[src/rtl/ext_pipe_if.sv]
// Handshake bundle between the extension unit and its producer/consumer.
// Latency: none, wires only.
// Backpressure: in_ready/out_ready carry the valid-ready flow control on each side.
interface ext_pipe_if #(
   parameter int DATA_W = 32,
   parameter int IMM_W  = 16,
   parameter int TAG_W  = 5
);
   localparam int ADDR_W = $clog2(DATA_W / 8);

   logic              in_valid;
   logic              in_ready;
   logic [2:0]        in_op;
   logic [IMM_W-1:0]  in_imm;
   logic [DATA_W-1:0] in_data;
   logic [ADDR_W-1:0] in_addr;
   logic [TAG_W-1:0]  in_tag;

   logic              out_valid;
   logic              out_ready;
   logic [DATA_W-1:0] out_result;
   logic [TAG_W-1:0]  out_tag;
   logic              out_misalign;

   // Producer/consumer side of the unit.
   modport master (
      output in_valid, in_op, in_imm, in_data, in_addr, in_tag, out_ready,
      input  in_ready, out_valid, out_result, out_tag, out_misalign
   );

   // The extension unit itself.
   modport slave (
      input  in_valid, in_op, in_imm, in_data, in_addr, in_tag, out_ready,
      output in_ready, out_valid, out_result, out_tag, out_misalign
   );
endinterface

[src/rtl/ext_pipe.sv]
// Immediate / load-data extension unit with one registered stage and a 2-entry skid buffer.
// Latency: 1 clk from accept to out_valid.
// Backpressure: in_ready drops only when both entries are full; it depends on state alone, never on out_ready.
module ext_pipe #(
   parameter int DATA_W = 32,
   parameter int IMM_W  = 16,
   parameter int TAG_W  = 5
) (
   input  logic     clk,
   input  logic     reset,
   input  logic     flush,
   ext_pipe_if.slave bus
);
   localparam int ADDR_W = $clog2(DATA_W / 8);

   localparam logic [2:0] OP_ZERO = 3'b000;
   localparam logic [2:0] OP_SIGN = 3'b001;
   localparam logic [2:0] OP_HIGH = 3'b010;
   localparam logic [2:0] OP_LB   = 3'b011;
   localparam logic [2:0] OP_LBU  = 3'b100;
   localparam logic [2:0] OP_LH   = 3'b101;
   localparam logic [2:0] OP_LHU  = 3'b110;
   localparam logic [2:0] OP_PASS = 3'b111;

   typedef enum logic [1:0] {EMPTY, ONE, TWO} state_t;

   typedef struct packed {
      logic [DATA_W-1:0] result;
      logic [TAG_W-1:0]  tag;
      logic              misalign;
   } item_t;

   state_t            state;
   state_t            state_nxt;
   item_t             main_q;
   item_t             skid_q;
   item_t             new_item;
   logic              accept;
   logic              fire;
   logic              load_main_new;
   logic              load_main_skid;
   logic              load_skid;
   logic [7:0]        byte_v;
   logic [15:0]       half_v;
   logic [ADDR_W-1:0] half_addr;

   // Handshakes are derived from the state register only, so in_ready has no path from out_ready.
   assign accept = bus.in_valid && (state != TWO);
   assign fire   = (state != EMPTY) && bus.out_ready;

   // Extend the incoming item; bit 0 of the offset is ignored for halfword lane selection.
   always_comb begin
      half_addr         = bus.in_addr & ~ADDR_W'(1);
      byte_v            = 8'(bus.in_data >> {bus.in_addr, 3'b000});
      half_v            = 16'(bus.in_data >> {half_addr, 3'b000});
      new_item.result   = '0;
      new_item.tag      = bus.in_tag;
      new_item.misalign = ((bus.in_op == OP_LH) || (bus.in_op == OP_LHU)) && bus.in_addr[0];
      case (bus.in_op)
         OP_ZERO: new_item.result = DATA_W'(bus.in_imm);
         OP_SIGN: new_item.result = DATA_W'($signed(bus.in_imm));
         OP_HIGH: new_item.result = DATA_W'(bus.in_imm) << (DATA_W - IMM_W);
         OP_LB:   new_item.result = DATA_W'($signed(byte_v));
         OP_LBU:  new_item.result = DATA_W'(byte_v);
         OP_LH:   new_item.result = DATA_W'($signed(half_v));
         OP_LHU:  new_item.result = DATA_W'(half_v);
         OP_PASS: new_item.result = bus.in_data;
         default: new_item.result = '0;
      endcase
   end

   // Occupancy state register; flush behaves exactly like reset.
   always_ff @(posedge clk) begin
      if (reset || flush) state <= EMPTY;
      else                state <= state_nxt;
   end

   // Occupancy transitions.
   always_comb begin
      state_nxt = state;
      case (state)
         EMPTY:   if (accept) state_nxt = ONE;
         ONE:     if (accept && !fire) state_nxt = TWO;
                  else if (!accept && fire) state_nxt = EMPTY;
         TWO:     if (fire) state_nxt = ONE;
         default: state_nxt = EMPTY;
      endcase
   end

   // Handshake outputs and buffer load enables per occupancy.
   always_comb begin
      bus.in_ready   = (state != TWO);
      bus.out_valid  = (state != EMPTY);
      load_main_new  = 1'b0;
      load_main_skid = 1'b0;
      load_skid      = 1'b0;
      case (state)
         EMPTY:   load_main_new = accept;
         ONE: begin
            load_main_new = accept && fire;
            load_skid     = accept && !fire;
         end
         TWO:     load_main_skid = fire;
         default: load_main_new = 1'b0;
      endcase
   end

   // Buffer entries; main holds still while stalled so the output stays stable.
   always_ff @(posedge clk) begin
      if (reset || flush) begin
         main_q <= '0;
         skid_q <= '0;
      end else begin
         if (load_main_new)       main_q <= new_item;
         else if (load_main_skid) main_q <= skid_q;
         if (load_skid)           skid_q <= new_item;
      end
   end

   assign bus.out_result   = main_q.result;
   assign bus.out_tag      = main_q.tag;
   assign bus.out_misalign = main_q.misalign;
endmodule
[src/flat_wrapper.sv]
// flat-port wrapper written by rule: the top's interface ports become plain ports
module ext_pipe_flat 
#(
   parameter int DATA_W = 32,
   parameter int IMM_W  = 16,
   parameter int TAG_W  = 5
)
  (clk, reset, flush, bus_in_valid, bus_in_op, bus_in_imm, bus_in_data, bus_in_addr, bus_in_tag, bus_out_ready, bus_in_ready, bus_out_valid, bus_out_result, bus_out_tag, bus_out_misalign);
  ext_pipe_if #(.DATA_W(DATA_W), .IMM_W(IMM_W), .TAG_W(TAG_W)) bus_i ();
  input  logic clk;
  input  logic reset;
  input  logic flush;
  input wire logic [$bits(bus_i.in_valid)-1:0] bus_in_valid;
  input wire logic [$bits(bus_i.in_op)-1:0] bus_in_op;
  input wire logic [$bits(bus_i.in_imm)-1:0] bus_in_imm;
  input wire logic [$bits(bus_i.in_data)-1:0] bus_in_data;
  input wire logic [$bits(bus_i.in_addr)-1:0] bus_in_addr;
  input wire logic [$bits(bus_i.in_tag)-1:0] bus_in_tag;
  input wire logic [$bits(bus_i.out_ready)-1:0] bus_out_ready;
  output wire logic [$bits(bus_i.in_ready)-1:0] bus_in_ready;
  output wire logic [$bits(bus_i.out_valid)-1:0] bus_out_valid;
  output wire logic [$bits(bus_i.out_result)-1:0] bus_out_result;
  output wire logic [$bits(bus_i.out_tag)-1:0] bus_out_tag;
  output wire logic [$bits(bus_i.out_misalign)-1:0] bus_out_misalign;
  assign bus_i.in_valid = bus_in_valid;
  assign bus_i.in_op = bus_in_op;
  assign bus_i.in_imm = bus_in_imm;
  assign bus_i.in_data = bus_in_data;
  assign bus_i.in_addr = bus_in_addr;
  assign bus_i.in_tag = bus_in_tag;
  assign bus_i.out_ready = bus_out_ready;
  assign bus_in_ready = bus_i.in_ready;
  assign bus_out_valid = bus_i.out_valid;
  assign bus_out_result = bus_i.out_result;
  assign bus_out_tag = bus_i.out_tag;
  assign bus_out_misalign = bus_i.out_misalign;
  ext_pipe #(.DATA_W(DATA_W), .IMM_W(IMM_W), .TAG_W(TAG_W)) u_core (.clk(clk), .reset(reset), .flush(flush), .bus(bus_i));
endmodule
[config.mk]
export PLATFORM = asap7
export DESIGN_NAME = ext_pipe_flat
export DESIGN_NICKNAME = d
export VERILOG_FILES = /design/src/rtl/ext_pipe_if.sv /design/src/rtl/ext_pipe.sv /design/src/flat_wrapper.sv
export SDC_FILE = /design/constraint.sdc
export NUM_CORES = 1
export LEC_CHECK = 0
export ABC_AREA = 0
export BUFFER_PORTS_ARGS = -buffer_cell BUFx2_ASAP7_75t_R
export CORE_UTILIZATION = 39
export CORNER = BC
export CTS_CLUSTER_SIZE = 28
export DETAILED_ROUTE_END_ITERATION = 10
export GPL_ROUTABILITY_DRIVEN = 0
export SETUP_SLACK_MARGIN = 2.0
export SLEW_MARGIN = 15
export SYNTH_ARGS = -nofsm -noshare
export SYNTH_HDL_FRONTEND = slang
export SYNTH_SLANG_ARGS = --single-unit
export TNS_END_PERCENT = 20
[constraint.sdc]
# times in ps, capacitances in fF
create_clock -name clk -period 220 [get_ports clk]
set_input_delay 22 -clock clk [delete_from_list [all_inputs] [get_ports clk]]
set_output_delay 22 -clock clk [all_outputs]
set_load 10 [all_outputs]
==> results.toml, run 1 <==
[setup_path]
arrival_worst_endpoint_ps = 245
rrSetupSlack_ps = 16
family_with_the_most_delay_on_the_worst_path = "simple AND/OR/NAND/NOR gates"
delay_of_the_slowest_critical_path_stage_ps = 51
critPathRequiredTime_ps = 261
worstPathMaxFanout = 17
setup.worst_path.end_class = "register"
reg2reg_from = "u_core.state[1]"
worst_r2r_path_depth = 5
start_kind = "register"
cpMaxStageDelayCell = "DFFHQNx1"
worst-path-buf-inv = 0
worst_r2r_endpoint = "u_core.bus.out_result[13]"
critical_path.cell_chain = "AND2x2, NAND2x1, NAND2x2, OAI22x1, AO22x1"
crit_type = "reg -> reg"

[timing]
rsz0062_at_grt = "false"
timing_max_transition_violations_final = 0
tightestPinTransition_ps = 103
hold-worst-slack_ps = 2.83
post-route-period-util_pct = 92.7
final_critical_path_setup_slack_ps = 16.0
max_freq_mhz = 4900
slew_headroom_pct = 67.7
clock_skews_ps = 2.98
period_minus_slack_ps = 204
setup_viol_count_final = 0
timing.final.hold_violations = 0
finalSetupTns_ps = 0

[min_path]
whs_endpoint = "u_core.state[1]"
holdPathStages = 4
min-delay-start = "reset"
hold_class = "in -> reg"

[route]
post_drt_wl_per_cell_um = 2.25
detailed_routed_wire_length_on_m4_um = 149
detail_route.wirelength_um = 1680
via_count = 5591
drtAntennaViolNets = 0
wl_m2_um = 668
drt_iter0_markers = 122
routed-wl-m3_um = 783
dr.pass1.iters = 4
drc_errors = 0
vias_per_instance = 7.50

[clock_network]
cts-buffers-inserted = 9
clk_pin_slew_ps = 20
ctsLongestPathBuffers = 2
cts.htree.levels = 3
clock_latency_ps = 49
cts_tree = "built"
clock_tree.root_cell = "BUFx4"
postCtsResizedCells = 0
cts_sinks = 78

[power_and_ir_drop]
vdd_drop_max_mv = 6.81
cellPowerDensity_mw_per_mm2 = 16900
totalPowerFinal_w = 0.00134
leakage_component_of_the_power_nw = 53.5

[cells_and_area]
post_route_cells_drive_above_1_share_pct = 43.8
area_delta_synth_final_pct = 16.4
final_core_util_pct = 46.5
finalNetCount = 707
diodes = 0
final.fill_count = 936

[logic_synthesis]
synth_top_area_share_pct = 33.4
synth_async_sr_flop_share_pct = 0
cell_type_contributing_the_most_total_cell_area_after_synthesis = "DFFHQNx1"
avgSynthCellArea_um2 = 0.123
dominantRegCellSynth = "DFFHQNx1"
ys_seq_elements = 78
synthAdderAreaFrac_pct = 0.193
ys_seq_area_share_pct = 33.4
post_synthesis_share_of_cell_area_spent_on_and_or_nand_and_nor_gates_pct = 26.5
mappedNetlistArea_um2 = 68.2
synthTopCellsByCount = "DFFHQNx1 (78), NAND2x1 (70), OA211x2 (57)"
synthesis_warning_total = 1
post_synth_xor_area_fraction_pct = 0.235
synth_comb_area_leader = "compound AO/OA/AOI/OAI gates"
leading_cell_type_by_number_of_instances_after_synthesis = "DFFHQNx1"
synth_fp_nets = 619
synthDistinctLibCells = 32
postSynthCellCount = 556
synth_compound_area_share_pct = 30.6
synthTopCellsByArea = "DFFHQNx1 (33%), OA211x2 (9.8%), NAND2x1 (9.0%), AND2x2 (6.2%), AO22x1 (5.8%)"

[global_route]
groute.usage.overall_pct = 8.81
grt_first_pass_wirelength_um = 2610
grt_residual_overflow = 0
grt_start_max_net_pins = 78
first_global_vias = 5244

[floorplanning]
die_area_um2 = 232
core_box_area_um2 = 171
rows = 48
chip_width_um = 15.2
floorplan.die.height_um = 15.2
effective_utilization_at_floorplan_pct = 39.9
io-pin-count = 103

[placed_design]
pre_cts_slack_ps = 16.0
place_hpwl_um = 1240
numPortBuffers = 102

[flow_run]
maxCapViolCount = 0

[run_status]
status = "finished, final reports clean"
-- cell usage in the layout (no fill, tap or decap), drive strengths merged, types with 3 or more instances in the layout --
cell type	count
AND2	49
AND3	23
AND4	3
AO21	28
AO22	33
AO32	16
BUF	140
DFFHQN	78
INV	50
NAND2	71
NOR2	4
OA21	22
OA211	57
OAI22	17
OR3	35
OR4	16
-- worst reg2reg max path: stages (launching register included) --
cell and delay (ps):
DFFHQNx1 51, AND2x2 32, NAND2x1 32, NAND2x2 33, OAI22x1 30, AO22x1 18
-- flip-flops by register name, indices dropped and copies added, names as in the netlist --
register and flops:
u_core.skid_q 38, u_core.bus.out_tag 5, u_core.bus.out_result 32, u_core.state 2, u_core.bus.out_misalign 1
-- timing repair --
| action | in CTS | in global routing |
|---|---|---|
| setup buffers | 0 | 0 |
| hold endpoints to repair | 11 | 0 |
| hold buffers | 9 | 0 |
-- per-layer routing --
layer / global-route usage (%) / share of wire (%) / vias up
M7: 0 / 0 / -
M5: 2.84 / 4.5 / 0
M2: 20.2 / 40 / 3003
M3: 17.0 / 47 / 344
M1: - / - / 2167
M4: 2.95 / 8.9 / 77
M6: 0 / 0 / 0
-- through the flow --
step,area [um^2],std cells
finish,79.4,745
global route,79.4,745
CTS,79.4,745
detailed placement,76.1,720
global placement,76.1,720
floorplan,68.2,556
-- where the power goes --
part	switching (W)	internal, W	leakage (nW)	total (W)
Clock	0.000215	0.000299	2.37	0.000515
Combinational	0.000150	0.000122	38.3	0.000272
Sequential	0.00000878	0.000549	12.8	0.000558
-- how the worst max path moves through the flow --
| stage | slack (ps) | depth (start not counted) | to | startpoint |
|---|---|---|---|---|
| 2_1_floorplan | 20 | 8 | u_core.skid_q[31] | u_core.state[0] |
| 3_3_place_gp | 20 | 5 | u_core.bus.out_result[8] | u_core.state[1] |
| 3_5_place_dp | 16 | 7 | u_core.bus.out_result[25] | bus_in_op[0] |
| 4_1_cts | 21 | 5 | u_core.bus.out_result[13] | u_core.state[1] |
| 5_1_grt | 12 | 5 | u_core.bus.out_result[11] | u_core.state[1] |
| 6_report | 16 | 5 | u_core.bus.out_result[13] | u_core.state[1] |
-- logic make-up after synthesis --
kind of cell	count (synthesis)
AO/OA/AOI/OAI	177
XOR/XNOR	1
adder cells (fa/ha/maj)	1
buffers and inverters	97
AND/OR/NAND/NOR	202
flip-flops	78
-- cell type report --
class | count | area [um^2] | share of cell area, %
inverters | 47 | 2.07 | 2.61
clock buffers | 13 | 2.35 | 2.96
clock inverters | 3 | 0.292 | 0.367
flip-flops and latches | 78 | 22.7 | 28.7
multi-input cells | 381 | 39.2 | 49.4
well taps | 96 | 2.80 | 3.53
repair buffers | 127 | 9.90 | 12.5
Power figures use the tool's default switching activity.
==> run 2, diff against run 1 <==
Settings changed: BUFFER_PORTS_ARGS -buffer_cell BUFx2_ASAP7_75t_R to -buffer_cell BUFx4_ASAP7_75t_R.
Clock period 220 ps to 240 ps, I/O delays scaled along.
==> run 2 against run 1 <==
  * Maximum frequency fell by 3.4%
  * Flip-flop and latch count did not move
  * Core utilization rose by 1.3 points
  * Largest cell class unchanged
  * Setup slack improved by 13 ps
  * Final cell count fell by 0.40%
==> results.toml, run 2 (same netlist as run 1, synthesis figures left out) <==
[clock_network]
cts_tree = "built"
postCtsResizedCells = 0
clk_pin_slew_ps = 19
ctsLongestPathBuffers = 2
cts_post_setup_buffers_inserted = 0
cts_hold_buffers = 9
clock_tree.root_cell = "BUFx4"
clock_latency_ps = 48
cts_sinks = 78
cts.htree.levels = 3
cts-buffers-inserted = 9

[setup_path]
worst-path-buf-inv = 1
crit_type = "reg -> reg"
critical_path.cell_chain = "OR2x2, OR3x2, BUFx6f, NAND2x1, OA211x2"
delay_of_the_slowest_critical_path_stage_ps = 54
critPathRequiredTime_ps = 281
cpMaxStageDelayCell = "DFFHQNx1"
setup.worst_path.end_class = "register"
worstPathMaxFanout = 45
arrival_worst_endpoint_ps = 252
family_with_the_most_delay_on_the_worst_path = "simple AND/OR/NAND/NOR gates"
start_kind = "register"

[timing]
slew_headroom_pct = 59.4
timing_max_transition_violations_final = 0
rsz0062_at_grt = "false"
max_freq_mhz = 4730
period_minus_slack_ps = 211
tightestPinTransition_ps = 130
post-route-period-util_pct = 88.0
clock_skews_ps = 2.65
final_critical_path_setup_slack_ps = 28.7
setup_viol_count_final = 0
timing.final.hold_violations = 0
finalSetupTns_ps = 0

[floorplanning]
rows = 48
die_area_um2 = 232
floorplan.die.height_um = 15.2
effective_utilization_at_floorplan_pct = 39.9
core_box_area_um2 = 171
io-pin-count = 103
chip_width_um = 15.2

[min_path]
hold_class = "in -> reg"

[cells_and_area]
post_route_cells_drive_above_1_share_pct = 43.5
final_core_util_pct = 47.8
flip_flop_count_of_the_largest_register_all_copies_and_words_added = 38
final_common_cell = "BUFx4"
regMostFlops = "u_core.skid_q"
final.fill_count = 945
register_area_um2 = 22.7
finalNetCount = 704
diodes = 0
multiInputGateArea_um2 = 39.2
layout.cells.most_common_list = "BUFx4 (111), DFFHQNx1 (78), NAND2x1 (70), OA211x2 (57), AND2x2 (48)"
area_delta_synth_final_pct = 19.8
final_cell_area_um2 = 81.7

[global_route]
groute.usage.overall_pct = 8.91
first_global_vias = 5167
grt_first_pass_wirelength_um = 2630
grt_start_max_net_pins = 78
grt_residual_overflow = 0

[placed_design]
numPortBuffers = 102
place_hpwl_um = 1220
pre_cts_slack_ps = 27.6
placedInstanceArea_um2 = 78.5

[route]
dr.pass1.iters = 4
detail_route.wirelength_um = 1670
vias_per_instance = 7.48
drtAntennaViolNets = 0
drt_iter0_markers = 172
via_count = 5548
post_drt_wl_per_cell_um = 2.26
drc_errors = 0

[power_and_ir_drop]
sequentialPowerShare_pct = 41.6
power.share.combinational_pct = 21.5
leakage_component_of_the_power_nw = 56.1
cellPowerDensity_mw_per_mm2 = 15100
internal_power_w = 0.000903
switching_power_w = 0.000327
sw_ratio_pct = 26.6
clkPwrFrac_pct = 36.8
vdd_drop_max_mv = 5.10

[run_status]
status = "finished, final reports clean"

[flow_run]
maxCapViolCount = 0
-- run 2: changes by cell type in the layout (fill, tap and decap cells not counted), sizes merged --
cell / delta
BUF: -2
INV: -1
-- run 2: path summary, 6_finish.rpt --
check        slack, ps           endpoint  cells after the start               from
min                 10    u_core.state[1]                      4              reset
max                 29  u_core.skid_q[20]                      5    u_core.state[0]
max reg2reg         29  u_core.skid_q[20]                      5    u_core.state[0]
min reg2reg         47  u_core.skid_q[36]                      2  u_core.skid_q[36]
-- run 2: per-layer routing --
metal	GRT usage [%]	wire length (um)	up-vias	part of all wire, %
M4	2.59	119	69	7.1
M5	2.39	65	0	3.9
M3	17.0	784	294	47
M7	0	0	-	0
M1	-	-	2161	-
M2	21.5	705	3024	42
M6	0	0	0	0
-- run 2: final cells by class --
cell class	count	share of cell area (%)
clock buffer	14	2.91
clock inverter	2	0.179
inverter	47	2.53
multi-input combinational	381	48.0
sequential	78	27.8
tap	96	3.43
timing repair buffer	124	15.1
-- run 2: power by group through the flow --
stage	Clock (W)	Sequential (W)	Combinational, W
6_report	0.000453	0.000512	0.000265
5_1_grt	0.000472	0.000512	0.000275
4_1_cts	0.000458	0.000513	0.000265
3_5_place_dp	0	0.000531	0.000261
3_3_place_gp	0	0.000531	0.000261
2_1_floorplan	0	0.000530	0.000192
-- run 2: stage by stage --
stage	power, W	instances	hold WS [ps]
after floorplan	0.000722	556	19.3
after global placement	0.000792	717	36.8
after detailed placement	0.000793	717	37.0
after CTS	0.00124	742	8.29
after global routing	0.00126	742	7.61
final	0.00123	742	10.1
-- run 2: worst register-to-register path: stages (launching register included) --
cell and delay, ps:
DFFHQNx1 54, OR2x2 33, OR3x2 32, BUFx6f 23, NAND2x1 42, OA211x2 22
==> run 3, diff against run 2 <==
Settings changed: CTS_BUF_LIST from default to BUFx2_ASAP7_75t_R.
==> run 3 against run 2 <==
  * Clock power is 45% lower
  * Clock skew rose by 1.9 ps
  * Die area did not move
  * Worst hold slack got worse by 1.6 ps
  * Highest routed layer is now M6
  * Critical path depth unchanged
==> results.toml, run 3 (same netlist as run 1, synthesis figures left out) <==
[setup_path]
family_with_the_most_delay_on_the_worst_path = "simple AND/OR/NAND/NOR gates"
crit_type = "reg -> reg"
worstPathMaxFanout = 17
worstSetupEndpoint = "u_core.bus.out_result[14]"
critPathRequiredTime_ps = 289
start_kind = "register"
worst_r2r_path_depth = 5
startpoint = "u_core.state[0]"
critical_path.cell_chain = "OR2x2, NAND2x1, NAND2x2, OAI22x1, AO22x1"
rrSetupSlack_ps = 27
delay_of_the_slowest_critical_path_stage_ps = 58
worst_r2r_endpoint = "u_core.bus.out_result[14]"
setup.worst_path.end_class = "register"
arrival_worst_endpoint_ps = 262
worst-path-buf-inv = 0
cpMaxStageDelayCell = "DFFHQNx1"
cp.depth = 5
reg2reg_from = "u_core.state[0]"

[clock_network]
cts_sinks = 78
cts-buffers-inserted = 9
cts_tree = "built"
cts.htree.levels = 3
clock_tree.root_cell = "BUFx2"
clk_pin_slew_ps = 30
postCtsResizedCells = 0
clock_latency_ps = 50
ctsLongestPathBuffers = 2
cts_hold_buffers = 9
cts_post_setup_buffers_inserted = 0

[run_status]
status = "finished, final reports clean"

[cells_and_area]
post_route_cells_drive_above_1_share_pct = 43.5
final.fill_count = 947
final_common_cell = "BUFx4"
layout.cells.most_common_list = "BUFx4 (102), DFFHQNx1 (78), NAND2x1 (70), OA211x2 (57), AND2x2 (48)"
final_core_util_pct = 47.0
register_area_um2 = 22.7
regMostFlops = "u_core.skid_q"
diodes = 0
finalNetCount = 704
area_delta_synth_final_pct = 17.8
multiInputGateArea_um2 = 39.2
flip_flop_count_of_the_largest_register_all_copies_and_words_added = 38

[floorplanning]
rows = 48
chip_width_um = 15.2
die_area_um2 = 232
effective_utilization_at_floorplan_pct = 39.9
core_box_area_um2 = 171
io-pin-count = 103
floorplan.die.height_um = 15.2

[power_and_ir_drop]
vdd_drop_max_mv = 3.21
cellPowerDensity_mw_per_mm2 = 12800
leakage_component_of_the_power_nw = 54.6

[route]
dr.pass1.iters = 4
post_drt_wl_per_cell_um = 2.27
drtAntennaViolNets = 0
detail_route.wirelength_um = 1680
via_count = 5555
drc_errors = 0
vias_per_instance = 7.49
drt_iter0_markers = 171

[timing]
timing_max_transition_violations_final = 0
rsz0062_at_grt = "false"
clock_skews_ps = 4.50
finalSetupTns_ps = 0
timing.final.hold_violations = 0
period_minus_slack_ps = 213
final_critical_path_setup_slack_ps = 27.1
slew_headroom_pct = 59.5
max_freq_mhz = 4700
setup_viol_count_final = 0
post-route-period-util_pct = 88.7
tightestPinTransition_ps = 130

[min_path]
hold_class = "in -> reg"

[global_route]
grt_residual_overflow = 0
groute.usage.overall_pct = 8.95
first_global_vias = 5185
grt_first_pass_wirelength_um = 2630
grt_start_max_net_pins = 78

[placed_design]
pre_cts_slack_ps = 27.6
numPortBuffers = 102
place_hpwl_um = 1220

[flow_run]
maxCapViolCount = 0
run 3: how the worst min path moves through the flow:
stage	start	endpoint	slack, ps	depth (start not counted)
global placement	flush	u_core.state[1]	37	2
detailed placement	flush	u_core.state[1]	37	2
floorplan	flush	u_core.state[1]	19	1
global route	reset	u_core.state[1]	4	4
finish	reset	u_core.state[1]	9	4
CTS	reset	u_core.state[1]	6	4
run 3: area by class of cell:
type / instances / share of cell area (%)
clock buffers: 9 / 0.817
clock inverters: 7 / 0.617
inverters: 47 / 2.58
multi-input cells: 381 / 48.8
flip-flops and latches: 78 / 28.3
well taps: 96 / 3.49
repair buffers: 124 / 15.3
run 3: through the flow:
stage / cells / power, W / hold WS [ps] / instance area, um^2
after floorplan: 556 / 0.000722 / 19.3 / 68.2
after global placement: 717 / 0.000792 / 36.8 / 78.5
after detailed placement: 717 / 0.000793 / 37.0 / 78.5
after CTS: 742 / 0.00103 / 5.97 / 80.3
after global routing: 742 / 0.00106 / 3.57 / 80.3
final: 742 / 0.00103 / 8.52 / 80.3
run 3: tightest hold or removal path, stage by stage:
cell      delay [ps]
BUFx2             10
BUFx4             17
AOI211x1           7
BUFx2             12
run 3: report_power, final:
part | leakage [nW] | internal (W) | switching (W)
clock network | 0.718 | 0.0000649 | 0.000185
logic | 41.0 | 0.000129 | 0.000136
registers | 12.8 | 0.000503 | 0.00000838
total | 54.6 | 0.000697 | 0.000330
run 3: layer usage:
metal	GRT usage, %	wire length, um	part of all wire [%]	vias up
M1	-	-	-	2161
M2	21.5	702	42	3010
M3	17.1	786	47	311
M4	2.54	122	7.3	70
M5	2.56	66	3.9	3
M6	0	3	0.18	0
M7	0	0	0	-
